==> src/rtl/objpool_pkg.sv <==
// Shared types and constants for the object pool manager and its per-slot FSMs.
package objpool_pkg;

    typedef enum logic [1:0] {
        IDLE = 2'd0,
        WAIT = 2'd1,
        LOAD = 2'd2,
        RUN  = 2'd3
    } slot_state_t;

    localparam int unsigned PIX_W = 12;
    localparam logic [PIX_W-1:0] PIX_TRANSPARENT = 12'h000;

    localparam int unsigned VX_MOD  = 7;
    localparam int unsigned VY_BASE = 6;
    localparam int unsigned VY_MOD  = 10;

    function automatic int unsigned count_ones(input logic [7:0] v);
        int unsigned n;
        n = 0;
        for (int unsigned i = 0; i < 8; i++) begin
            n += int'(v[i]);
        end
        return n;
    endfunction

endpackage

==> src/rtl/objpool_slot_fsm.sv <==
// One object slot: lifecycle FSM, random respawn delay, spawn-parameter latches
// and the local reset for that slot's motion instance.
module objpool_slot_fsm
    import objpool_pkg::*;
#(
    parameter int unsigned ADDR_W  = 18,
    parameter int unsigned H_RES   = 640,
    parameter int unsigned SPAWN_Y = 375,
    parameter int unsigned OBJ_W   = 100,
    parameter int unsigned DELAY_W = 6
) (
    input  logic                clk,
    input  logic                rstn,
    input  logic                en,
    input  logic                tick,
    input  logic                grant,
    input  logic                oob,
    input  logic                kill,
    input  logic [15:0]         rand_in,
    input  logic [8*ADDR_W-1:0] sprite_base,
    output logic                ready,
    output logic                in_load,
    output logic                active,
    output logic                slot_rstn,
    output logic [9:0]          initposx,
    output logic [9:0]          initposy,
    output logic [9:0]          initvx,
    output logic [9:0]          initvy,
    output logic [ADDR_W-1:0]   addr
);

    localparam int unsigned X_SPAN = H_RES - OBJ_W;

    slot_state_t        state, state_nx;
    logic [DELAY_W-1:0] delay_cnt;

    always_ff @(posedge clk) begin
        if (!rstn) state <= IDLE;
        else       state <= state_nx;
    end

    always_comb begin
        state_nx = state;
        case (state)
            IDLE:    if (en) state_nx = WAIT;
            WAIT:    if (grant) state_nx = LOAD;
            LOAD:    state_nx = RUN;
            RUN:     if (kill || oob) state_nx = IDLE;
            default: state_nx = IDLE;
        endcase
    end

    always_comb begin
        ready     = (state == WAIT) && (delay_cnt == '0);
        in_load   = (state == LOAD);
        active    = (state == RUN);
        slot_rstn = (state == RUN);
    end

    // Delay is frozen while the game is paused so a resumed slot keeps its place.
    always_ff @(posedge clk) begin
        if (!rstn) begin
            delay_cnt <= '0;
        end else if (state == IDLE && en) begin
            delay_cnt <= rand_in[DELAY_W-1:0] | DELAY_W'(1);
        end else if (state == WAIT && en && tick && delay_cnt != '0) begin
            delay_cnt <= delay_cnt - DELAY_W'(1);
        end
    end

    always_ff @(posedge clk) begin
        if (!rstn) begin
            initposx <= '0;
            initposy <= '0;
            initvx   <= '0;
            initvy   <= '0;
            addr     <= '0;
        end else if (state == LOAD) begin
            initposx <= 10'(32'(rand_in[9:0]) % X_SPAN);
            initposy <= 10'(SPAWN_Y);
            initvx   <= 10'(32'(rand_in[15:13]) % VX_MOD);
            initvy   <= 10'(VY_BASE + 32'(rand_in[9:6]) % VY_MOD);
            addr     <= sprite_base[32'(rand_in[12:10])*ADDR_W +: ADDR_W];
        end
    end

endmodule

==> src/rtl/object_pool_manager.sv <==
// Schedules NUM_OBJ flying-object slots and merges their pixels by fixed priority.
// Optional kill counter output is enabled by defining OBJPOOL_KILL_COUNT_EN.
module object_pool_manager
    import objpool_pkg::*;
#(
    parameter int unsigned NUM_OBJ   = 4,
    parameter int unsigned ADDR_W    = 18,
    parameter int unsigned H_RES     = 640,
    parameter int unsigned SPAWN_Y   = 375,
    parameter int unsigned OBJ_W     = 100,
    parameter int unsigned DELAY_W   = 6,
    parameter int unsigned SPAWN_GAP = 8
) (
    input  logic                      clk,
    input  logic                      rstn,
    input  logic                      en,
    input  logic [15:0]               rand_in,
    input  logic                      moveclk,
    input  logic [8*ADDR_W-1:0]       sprite_base,
    input  logic [NUM_OBJ-1:0]        oob,
    input  logic [NUM_OBJ-1:0]        kill,
    input  logic [NUM_OBJ*PIX_W-1:0]  pix_in,
    output logic [NUM_OBJ-1:0]        slot_rstn,
    output logic [NUM_OBJ*10-1:0]     initposx,
    output logic [NUM_OBJ*10-1:0]     initposy,
    output logic [NUM_OBJ*10-1:0]     initvx,
    output logic [NUM_OBJ*10-1:0]     initvy,
    output logic [NUM_OBJ*ADDR_W-1:0] addr,
    output logic [NUM_OBJ-1:0]        active,
    output logic [PIX_W-1:0]          vga_data
`ifdef OBJPOOL_KILL_COUNT_EN
    ,
    output logic [15:0]               kill_count
`endif
);

    localparam int unsigned GAP_W = $clog2(SPAWN_GAP + 1);

    logic               mclk_q, tick;
    logic [GAP_W-1:0]   gap_cnt;
    logic [NUM_OBJ-1:0] ready, in_load, grant;
    logic               spawn_ok, granted;
    logic [PIX_W-1:0]   pix_sel;
    logic               pix_hit;

    always_ff @(posedge clk) begin
        if (!rstn) begin
            mclk_q <= 1'b0;
            tick   <= 1'b0;
        end else begin
            mclk_q <= moveclk;
            tick   <= moveclk & ~mclk_q;
        end
    end

    // Reload happens during LOAD; arbitration is blocked for that clk so the gap still holds.
    always_ff @(posedge clk) begin
        if (!rstn)                     gap_cnt <= GAP_W'(SPAWN_GAP);
        else if (|in_load)             gap_cnt <= GAP_W'(SPAWN_GAP);
        else if (tick && gap_cnt != '0) gap_cnt <= gap_cnt - GAP_W'(1);
    end

    always_comb begin
        grant    = '0;
        granted  = 1'b0;
        spawn_ok = en && (gap_cnt == '0) && !(|in_load);
        for (int unsigned i = 0; i < NUM_OBJ; i++) begin
            if (spawn_ok && ready[i] && !granted) begin
                grant[i] = 1'b1;
                granted  = 1'b1;
            end
        end
    end

    for (genvar g = 0; g < NUM_OBJ; g++) begin : g_slot
        objpool_slot_fsm #(
            .ADDR_W (ADDR_W),
            .H_RES  (H_RES),
            .SPAWN_Y(SPAWN_Y),
            .OBJ_W  (OBJ_W),
            .DELAY_W(DELAY_W)
        ) u_slot (
            .clk        (clk),
            .rstn       (rstn),
            .en         (en),
            .tick       (tick),
            .grant      (grant[g]),
            .oob        (oob[g]),
            .kill       (kill[g]),
            .rand_in    (rand_in),
            .sprite_base(sprite_base),
            .ready      (ready[g]),
            .in_load    (in_load[g]),
            .active     (active[g]),
            .slot_rstn  (slot_rstn[g]),
            .initposx   (initposx[g*10 +: 10]),
            .initposy   (initposy[g*10 +: 10]),
            .initvx     (initvx[g*10 +: 10]),
            .initvy     (initvy[g*10 +: 10]),
            .addr       (addr[g*ADDR_W +: ADDR_W])
        );
    end

    always_comb begin
        pix_sel = PIX_TRANSPARENT;
        pix_hit = 1'b0;
        for (int unsigned i = 0; i < NUM_OBJ; i++) begin
            if (!pix_hit && active[i] && pix_in[i*PIX_W +: PIX_W] != PIX_TRANSPARENT) begin
                pix_sel = pix_in[i*PIX_W +: PIX_W];
                pix_hit = 1'b1;
            end
        end
    end

    always_ff @(posedge clk) begin
        if (!rstn) vga_data <= '0;
        else       vga_data <= pix_sel;
    end

`ifdef OBJPOOL_KILL_COUNT_EN
    logic [16:0] kill_sum;

    always_comb begin
        kill_sum = 17'(kill_count) + 17'(count_ones(8'(kill & active)));
    end

    always_ff @(posedge clk) begin
        if (!rstn)            kill_count <= '0;
        else if (kill_sum[16]) kill_count <= '1;
        else                  kill_count <= kill_sum[15:0];
    end
`endif

endmodule

==> config.mk <==
export PLATFORM = ihp-sg13g2
export DESIGN_NAME = object_pool_manager
export DESIGN_NICKNAME = d
export VERILOG_FILES = /design/src/rtl/objpool_pkg.sv /design/src/rtl/objpool_slot_fsm.sv /design/src/rtl/object_pool_manager.sv
export SDC_FILE = /design/constraint.sdc
export NUM_CORES = 1
export LEC_CHECK = 0
export ABC_AREA = 1
export BUFFER_PORTS_ARGS = -buffer_cell sg13g2_buf_2
export CAP_MARGIN = 20
export CORE_MARGIN = 22
export CORE_UTILIZATION = 50
export CTS_CLUSTER_DIAMETER = 200
export CTS_CLUSTER_SIZE = 4
export DETAILED_ROUTE_END_ITERATION = 6
export PLACE_DENSITY = 0.82
export RECOVER_POWER = 100
export SETUP_SLACK_MARGIN = 0.3
export SYNTH_ARGS = -nofsm -noshare
export SYNTH_HDL_FRONTEND = slang
export SYNTH_SLANG_ARGS = --single-unit
==> constraint.sdc <==
create_clock -name clk -period 1.4 [get_ports clk]
set_input_delay 0.42 -clock clk [delete_from_list [all_inputs] [get_ports clk]]
set_output_delay 0.42 -clock clk [all_outputs]
set_load 0.03 [all_outputs]
======== Yosys cells after proc, flatten, opt, wreduce, memory -nomap -nowiden ========
Index checks and enable logic that the tools add are counted.
storage, ports and cells
  bits in registers ....................... 246
  latch bits .............................. 0
  memory bits (writable) .................. 0
  ROM bits ................................ 0
  bits of input ports ..................... 220
  logic and storage cells ................. 180
  memories kept ........................... 0
cells by class
  add/sub/neg operators ................... 6
  multipliers ............................. 1
  div/mod/pow operators ................... 3
  magnitude comparators ................... 0
  eq/ne operators ......................... 24
  shifts and indexed selects .............. 1
  multiplexer cells ....................... 34
  bitwise gates (word level) .............. 3
  reduce and logical (&&, ||, !) cells .... 76
operator list
  kind                                                                       count
  144-bit by 9-bit variable part select with 18-bit output                   1
  12-bit two-way mux                                                         4
  6-bit two-way mux                                                          8
  12-bit nonzero test                                                        4
  1-bit logical AND                                                          37
  10-bit by 10-bit remainder unit with 32-bit output, second input constant  1
  3-bit by 3-bit remainder unit with 32-bit output, second input constant    1
  4-bit by 4-bit remainder unit with 32-bit output, second input constant    1
  2-bit one-hot mux with 4 select lines                                      4
  6-bit zero test                                                            4
  6-bit nonzero test                                                         4
  6-bit by 1-bit subtractor with 6-bit output, second input constant         4
  2-bit two-way mux                                                          9
  2-bit equality test, second input constant                                 8
  2-bit inequality test, second input constant                               8
  3-bit AND reduction                                                        4
  3-bit by 10-bit adder with 10-bit output, first input constant             1
  1-bit two-way mux                                                          9
  2-bit by 1-bit equality test with 1-bit output, second input constant      4
  2-bit zero test                                                            4
  2-bit by 1-bit inequality test with 1-bit output, second input constant    4
  2-bit nonzero test                                                         4
  1-bit zero test                                                            7
  3-bit by 4-bit multiplier with 7-bit output, second input constant         1
  8 further kinds                                                            12

======== Logic depth before layout (Yosys ltp) ========
Gate-level depths: netlist (run 1).
  depth after elaboration ................. 17
  gate-level depth with buffers ........... 12

======== By module ========
Synthesis (run 1) repeated with hierarchy kept, for this count alone.
unflattened totals
  cell total of the unflattened synthesis .. 2,474
  area total of the unflattened synthesis .. 28,046.8 µm²
modules (own cells, without submodules)
  module                                   times used  cells an instance  area each (µm²)  sequential area each (µm²)
  objpool_slot_fsm (g_slot[0].u_slot ...)  3           567                6,386.7          2,155.5
  objpool_slot_fsm (g_slot[3].u_slot)      1           569                6,406.6          2,155.5
  object_pool_manager                      1           204                2,480.2          881.8

======== Least setup slack after synthesis (run 1) ========
No wires, ideal clock.
  kind .................................... input-to-reg
  start point ............................. in pix_in[19]
  end point ............................... reg vga_data[11]
  data arrival time ....................... 1,182 ps
  required time ........................... 1,278 ps
  slack ................................... 95 ps
  stages .................................. 10
  buffers on the path ..................... 1
  cells stage by stage .................... inv_1 -> nand4_1 -> nor2_1 -> a21oi_1 -> nand2b_2 -> nor2_2 -> buf_8 -> and2_1 -> nor3_1 -> nor2_1
between the ends
  cells in the longest elaborated chain, start to end .. 11
ends and longest elaborated chain
  item                            line                        source
  start, declared                 object_pool_manager.sv:22   input logic [NUM_OBJ*PIX_W-1:0] pix_in,
  12-bit nonzero test (*)         object_pool_manager.sv:108  if (!pix_hit && active[i] && pix_in[i*PIX_W +: PIX_W] != PIX_TRANSPARENT) begin
  1-bit logical AND (*)           object_pool_manager.sv:108
  1-bit two-way mux               object_pool_manager.sv:108
  1-bit zero test                 object_pool_manager.sv:108
  1-bit logical AND (2 in a row)  object_pool_manager.sv:108
  1-bit two-way mux               object_pool_manager.sv:108
  1-bit zero test                 object_pool_manager.sv:108
  1-bit logical AND (2 in a row)  object_pool_manager.sv:108
  12-bit two-way mux (*)          object_pool_manager.sv:108
  end signal, assigned            object_pool_manager.sv:117  else vga_data <= pix_sel;
  end, declared                   object_pool_manager.sv:30   output logic [PIX_W-1:0] vga_data
Every way passes the cells marked *; elsewhere a longest branch is shown, timed or not.
A chain may end at the register's enable or synchronous reset.

======== Final worst setup path (run 1) ========
  start point ............................. reg g_slot[2].u_slot.state[0]
  end point ............................... reg g_slot[3].u_slot.state[1]
between the ends
  cells in the longest elaborated chain, start to end .. 17
ends and longest elaborated chain
  item                                                            line                       source
  start, declared                                                 objpool_slot_fsm.sv:34     slot_state_t state, state_nx;
  start signal, assigned                                          objpool_slot_fsm.sv:39     else state <= state_nx;
  2-bit equality test                                             objpool_slot_fsm.sv:55     in_load = (state == LOAD);
  4-bit OR reduction                                              object_pool_manager.sv:66  spawn_ok = en && (gap_cnt == '0) && !(|in_load);
  1-bit zero test                                                 object_pool_manager.sv:66
  1-bit logical AND                                               object_pool_manager.sv:66
  1-bit logical AND                                               object_pool_manager.sv:68  if (spawn_ok && ready[i] && !granted) begin
  1-bit two-way mux                                               object_pool_manager.sv:68
  1-bit zero test                                                 object_pool_manager.sv:68
  1-bit logical AND                                               object_pool_manager.sv:68
  1-bit two-way mux                                               object_pool_manager.sv:68
  1-bit zero test                                                 object_pool_manager.sv:68
  1-bit logical AND                                               object_pool_manager.sv:68
  1-bit two-way mux                                               object_pool_manager.sv:68
  1-bit zero test                                                 object_pool_manager.sv:68
  1-bit logical AND (*)                                           object_pool_manager.sv:68
  1-bit two-way mux (*)                                           object_pool_manager.sv:68
  2-bit by 1-bit inequality test with 1-bit output (no line) (*)  n/a
  3-bit AND reduction (no line) (*)                               n/a
  end signal, assigned                                            objpool_slot_fsm.sv:39
  end, declared                                                   objpool_slot_fsm.sv:34
Marked as above.

==> flow_summary.toml, run 1 <==
[synth]
yosys.area.top_type = "dfrbpq_1"
synth-compound-area-share_pct = 25.06
synth-simple-area-share_pct = 13.95
yosysUniqueCellTypes = 33
synthMuxAreaShare_pct = 0
yosysWarnings = 1
synthXorXnorAreaFrac_pct = 0.4521
syn_avg_cell_area_sq_um = 14.32
ys_seq_elements = 194
synth_top_area_share_pct = 49.34
synth-main-ff-cell = "dfrbpq_1"
ys_seq_area_share_pct = 49.34
synth_cells = 1345
synth_area_leaders = "dfrbpq_1 49%, o21ai_1 13%, a21oi_1 12%"
synth_area_sq_mm = 0.01926
synth_comb_area_leader = "compound AO/OA/AOI/OAI gates"

[timing]
drv_fanout = 1
rsz0062_at_grt = "yes"
slew_headroom_pct = 87.12
worstMarginPinSlew_ns = 0.3230
fmax_mhz = 696.1
final_max_slew_viol_count = 0
finClkSkew_ns = 0.01115
worst_slack_ns = -0.03649
period_needed_ns = 1.436
setup_viol = 2
hold_viol_final = 0
min_period_over_period_pct = 102.6

[floorplan]
die_w_um = 240.3
pin_count = 472
initial_utilization_pct = 51.02
die-area_sq_mm = 0.05773
core_sq_mm = 0.03775
taps = 0
rows = 51
die_y_um = 240.3

[finish]
n_fill_cell = 1065
multiInputGateArea_sq_mm = 0.007878
diodes = 0
seqCellArea_sq_mm = 0.009814
mostFrequentLayoutCells = "293 x buf_1, 278 x buf_2, 273 x buf_8"
area_growth_pct = 70.84
layout-drive-gt1-share_pct = 38.67
final_net_count = 2529
final_common_cell = "buf_1"
fin_area_sq_mm = 0.03291
finish.utilization_pct = 87.17

[route]
ant_nets = 0
detail_route.drc_violations = 0
first_iter_violations = 1629
wirelength_um = 83320
drt_pre_antenna_iters = 7
wl_per_cell_um = 36.08
routed_via_density = 6.411
via_count = 14800

[clocking]
clock_latency_ns = 0.38
cts.sinks = 194
cts_max_level = 5
cts_tree = "done"
clk_pin_slew_ns = 0.03
cts_root_buf = "buf_8"
ctsLongestPathBuffers = 3
cts_buffers = 49

[global_routing]
grt_first_pass_wirelength_um = 102700
first_global_vias = 12620
grt_max_degree = 17
track_usage_pct = 15.83
antenna_found_initial = 0
grt-ovfl-total = 0

[hold_path]
min_path_type = "input port to register"
whs_path_depth = 3

[critical_path]
cpMostUsedCell = "nand3_1"
worst-setup-path-type = "register to register"
cpMaxStageDelayCell = "dfrbpq_2"
startpoint_type = "register"
end_kind = "register"
cpPeakStageDelay_ns = 0.21
worstRegToRegCells = 10
required_ns = 1.64
path_max_fanout = 3
crit_chain = "inv_1, nand2_1, nand2_2, nor2_2, nand3_1, nor3_1, nand3_1, nand2_2, nand3_1, a21oi_1"
arrival_ns = 1.67

[run_status]
outcome = "finished, violations left"
violations = "fanout limit, setup timing"

[pwr]
peakVddDrop_uv = 12260
power.density_mw_per_mm2 = 485.3
p_leak_nw = 733.4

[placement]
placed_area_sq_mm = 0.02553
place_congestion = 0.6917
dp_hpwl_um = 50170
portBuffers = 407

[flow_run]
cap_violations = 0
per-layer routing:
layer   share of wire, %  track usage, %  vias up  wire length, um
Metal4                14           1.770       22            11490
Metal1                 -               -     6287                -
Metal2                48           41.72     7095            40070
Metal5              0.24         0.07180        -              199
Metal3                38           22.14     1400            31550
critical path: cells and delay by family, from the launching register on:
kind	cells	cell delay [ns]
AO/OA/AOI/OAI	1	0.12
buffers and inverters	1	0.08
flip-flops	1	0.21
AND/OR/NAND/NOR	8	0.88
cells in the mapped netlist (2+ instances only):
cell / n
nor2_1: 68
buf_4: 5
a22oi_1: 15
nand2_1: 64
nor4_1: 9
nand3b_1: 3
xnor2_1: 5
a21oi_1: 245
buf_1: 166
nand4_1: 3
nor2_2: 13
nor2b_2: 2
buf_8: 4
dfrbpq_1: 194
buf_2: 8
o21ai_1: 266
inv_2: 10
nor2b_1: 9
and2_1: 5
nand2b_2: 3
inv_1: 113
nand2b_1: 43
nand2_2: 7
nand3_1: 52
nor3_1: 21
nor3_2: 5
through the flow:
step                      std cells  power, mW  hold slack [ns]  TNS (ns)  setup WS [ns]
final                          2309      15.97           0.2483  -0.04699       -0.03649
after global routing           2309      16.31           0.2333   -0.4918        -0.1010
after detailed placement       2036      9.812           0.2533    -9.250        -0.2391
after CTS                      2174      15.34           0.1910         0         0.1148
after floorplan                1601      9.135           0.2186         0         0.1061
after global placement         2034      9.751           0.2455    -2.210        -0.1074
cell type report:
| cell class | instances | share of cell area [%] |
|---|---|---|
| Clock buffer | 49 | 4.571 |
| Clock inverter | 2 | 0.03308 |
| Multi-Input combinational cell | 842 | 23.94 |
| Inverter | 124 | 2.591 |
| Tie cell | 258 | 5.690 |
| Timing Repair Buffer | 840 | 33.36 |
| Sequential cell | 194 | 29.82 |
path summary, 6_finish.rpt:
kind,startpoint,end,slack (ns)
hold / removal,moveclk,mclk_q$_SDFF_PN0_,0.25
hold reg to reg,mclk_q$_SDFF_PN0_,tick$_SDFF_PN0_,0.27
setup / recovery,g_slot[2].u_slot.state[0]$_SDFFE_PN0P_,g_slot[3].u_slot.state[1]$_SDFFE_PN0P_,-0.04
setup reg to reg,g_slot[2].u_slot.state[0]$_SDFFE_PN0P_,g_slot[3].u_slot.state[1]$_SDFFE_PN0P_,-0.04
kinds of logic after synthesis:
| logic type | Yosys count |
|---|---|
| AO/OA/AOI/OAI | 528 |
| AND/OR/NAND/NOR | 308 |
| buffers and inverters | 307 |
| flip-flops | 194 |
| XOR/XNOR | 6 |
| other | 2 |
report_power, final:
group	internal (mW)	switching [mW]	total, mW
clock network	3.40	1.86	5.26
logic	1.16	1.50	2.66
registers	7.89	0.164	8.05
total	12.4	3.52	16.0
state kept, by name, summed over array words and instances, names as in the netlist:
signal                   flops
g_slot.u_slot.initvy        16
g_slot.u_slot.addr          72
g_slot.u_slot.state          8
g_slot.u_slot.initposy       4
g_slot.u_slot.initvx        12
mclk_q                       1
g_slot.u_slot.delay_cnt     24
tick                         1
vga_data                    12
gap_cnt                      4
g_slot.u_slot.initposx      40
timing repair:
action	4_1_cts	5_1_grt
hold buffers	0	0
resized for setup	579	185
setup buffers	87	135
setup endpoints to repair	330	349
pin swaps	31	60
(Power assumes the default switching activity.)
==> inputs of run 2 (changes only) <==
Settings changed: GPL_TIMING_DRIVEN set to 0, RECOVER_POWER 100 to 25.
==> flow_summary.toml, run 2 (synthesis results as in run 1) <==
[timing]
worst_slack_ns = -0.3095
period_needed_ns = 1.710
min_period_over_period_pct = 122.1
slew_headroom_pct = 86.28
fmax_mhz = 585.0
finClkSkew_ns = 0.02431
whs_ns = 0.2302
worstMarginPinSlew_ns = 0.3440
rsz0062_at_grt = "yes"
drv_fanout = 1
setup_viol = 95
final_max_slew_viol_count = 0
hold_viol_final = 0

[clocking]
cts_max_level = 5
cts_tree = "done"
clock_latency_ns = 0.40
cts.sinks = 194
ctsHoldBuffers = 0
ctsLongestPathBuffers = 3
clk_pin_slew_ns = 0.04
cts_buffers = 49
cts_root_buf = "buf_8"

[route]
routed_via_density = 6.913
route.metal3.wl_um = 37750
wirelength_um = 103600
first_iter_violations = 2084
metal2Wirelength_um = 43120
wl_per_cell_um = 43.31
via_count = 16540
detail_route.drc_violations = 0
drt_pre_antenna_iters = 5
ant_nets = 0
wl_metal4_um = 22220

[finish]
final_common_cell = "buf_2"
final_net_count = 2612
layout-drive-gt1-share_pct = 40.01
largest_registers = "g_slot.u_slot.addr x72, g_slot.u_slot.initposx x40, g_slot.u_slot.delay_cnt x24"
top_register = "g_slot.u_slot.addr"
diodes = 0
area_growth_pct = 78.14
n_fill_cell = 815
largest_reg_flops = 72
mostFrequentLayoutCells = "371 x buf_2, 296 x buf_1, 266 x o21ai_1"

[critical_path]
path_max_fanout = 8
end_kind = "register"
cpPeakStageDelay_ns = 0.21
timing.rr.start = "g_slot[0].u_slot.state[1]$_SDFFE_PN0P_"
critPathLaunch = "g_slot[0].u_slot.state[1]$_SDFFE_PN0P_"
required_ns = 1.66
cpMostUsedCell = "buf_8"
worstPathBufferInverterCount = 10
cpMaxStageDelayCell = "dfrbpq_2"
startpoint_type = "register"
arrival_ns = 1.97
crit_chain = "buf_8, nand2_2, buf_2, inv_4, buf_8, buf_8, buf_16, nand2_2, buf_2, nand2_2, buf_8, buf_16, buf_2, o21ai_1, nor3_2, nor2_2"
crit_family = "buffers and inverters"
worst-setup-path-type = "register to register"

[global_routing]
grt_first_pass_wirelength_um = 111000
track_usage_pct = 17.43
grt_max_degree = 17
antenna_found_initial = 0
grt-ovfl-total = 0
first_global_vias = 13170

[placement]
pre_cts_ws_ns = -0.6177
place_congestion = 0.6898
portBuffers = 402
dp_hpwl_um = 57230

[floorplan]
initial_utilization_pct = 51.02
core_sq_mm = 0.03775
die_w_um = 240.3
taps = 0
pin_count = 472
die_y_um = 240.3
die-area_sq_mm = 0.05773
rows = 51

[pwr]
p_leak_nw = 703.6
power.density_mw_per_mm2 = 480.7
peakVddDrop_uv = 17910

[run_status]
violations = "fanout limit, setup timing"
outcome = "finished, violations left"

[hold_path]
min_path_type = "input port to register"
min_from = "pix_in[33]"

[flow_run]
cap_violations = 0
-- run 2: final cells by class --
class	count	area (sq um)	area share (%)
flip-flops and latches	194	9691	28.24
multi-input cells	842	8179	23.84
clock inverters	2	10.89	0.03172
clock buffers	49	1504	4.383
tie cells	258	1872	5.457
plain buffers	183	2435	7.096
inverters	124	843.7	2.459
repair buffers	740	9780	28.50
-- run 2: worst reg2reg max path, stage by stage, from the launching register on --
cell and delay [ns]:
dfrbpq_2 0.21, buf_8 0.09, nand2_2 0.04, buf_2 0.09
inv_4 0.04, buf_8 0.08, buf_8 0.07, buf_16 0.07
nand2_2 0.04, buf_2 0.10, nand2_2 0.09, buf_8 0.11
buf_16 0.08, buf_2 0.08, o21ai_1 0.21, nor3_2 0.08
nor2_2 0.09
-- run 2: worst paths after layout --
check / to / slack (ns) / depth (start not counted)
max reg2reg: vga_data[11]$_SDFF_PN0_ / -0.31 / 16
max: vga_data[11]$_SDFF_PN0_ / -0.31 / 16
min: vga_data[9]$_SDFF_PN0_ / 0.23 / 3
min reg2reg: tick$_SDFF_PN0_ / 0.27 / 1
-- run 2: metal layers --
| metal | vias up | global-route usage (%) | part of all wire (%) |
|---|---|---|---|
| Metal2 | 7738 | 43.78 | 42 |
| Metal3 | 2235 | 25.17 | 36 |
| Metal4 | 119 | 3.184 | 21 |
| Metal1 | 6445 | - | - |
| Metal5 | - | 0 | 0.48 |
-- run 2: power breakdown --
part / total [mW] / switching (mW) / internal [mW]
logic: 3.07 / 1.79 / 1.28
registers: 8.03 / 0.163 / 7.86
clock network: 5.40 / 1.99 / 3.41
total: 16.5 / 3.94 / 12.6
-- run 2: stage by stage --
| step | instances | setup TNS [ns] | area (sq um) | power (mW) | utilization, % |
|---|---|---|---|---|---|
| 2_1_floorplan | 1601 | 0 | 21610 | 9.135 | - |
| 3_3_place_gp | 2003 | -5.211 | 25260 | 9.764 | 66.91 |
| 3_5_place_dp | 2089 | -52.25 | 25880 | 9.884 | 68.56 |
| 4_1_cts | 2300 | 0 | 30970 | 15.34 | 82.03 |
| 5_1_grt | 2392 | -10.39 | 34320 | 16.75 | 90.89 |
| 6_report | 2392 | -8.051 | 34320 | 16.49 | 90.89 |
-- run 2: timing repair --
| item | in CTS | in global routing |
|---|---|---|
| endpoints found under the setup margin | 366 | 373 |
| pin swaps | 70 | 95 |
| setup buffers | 160 | 92 |
| gates resized for setup | 463 | 380 |
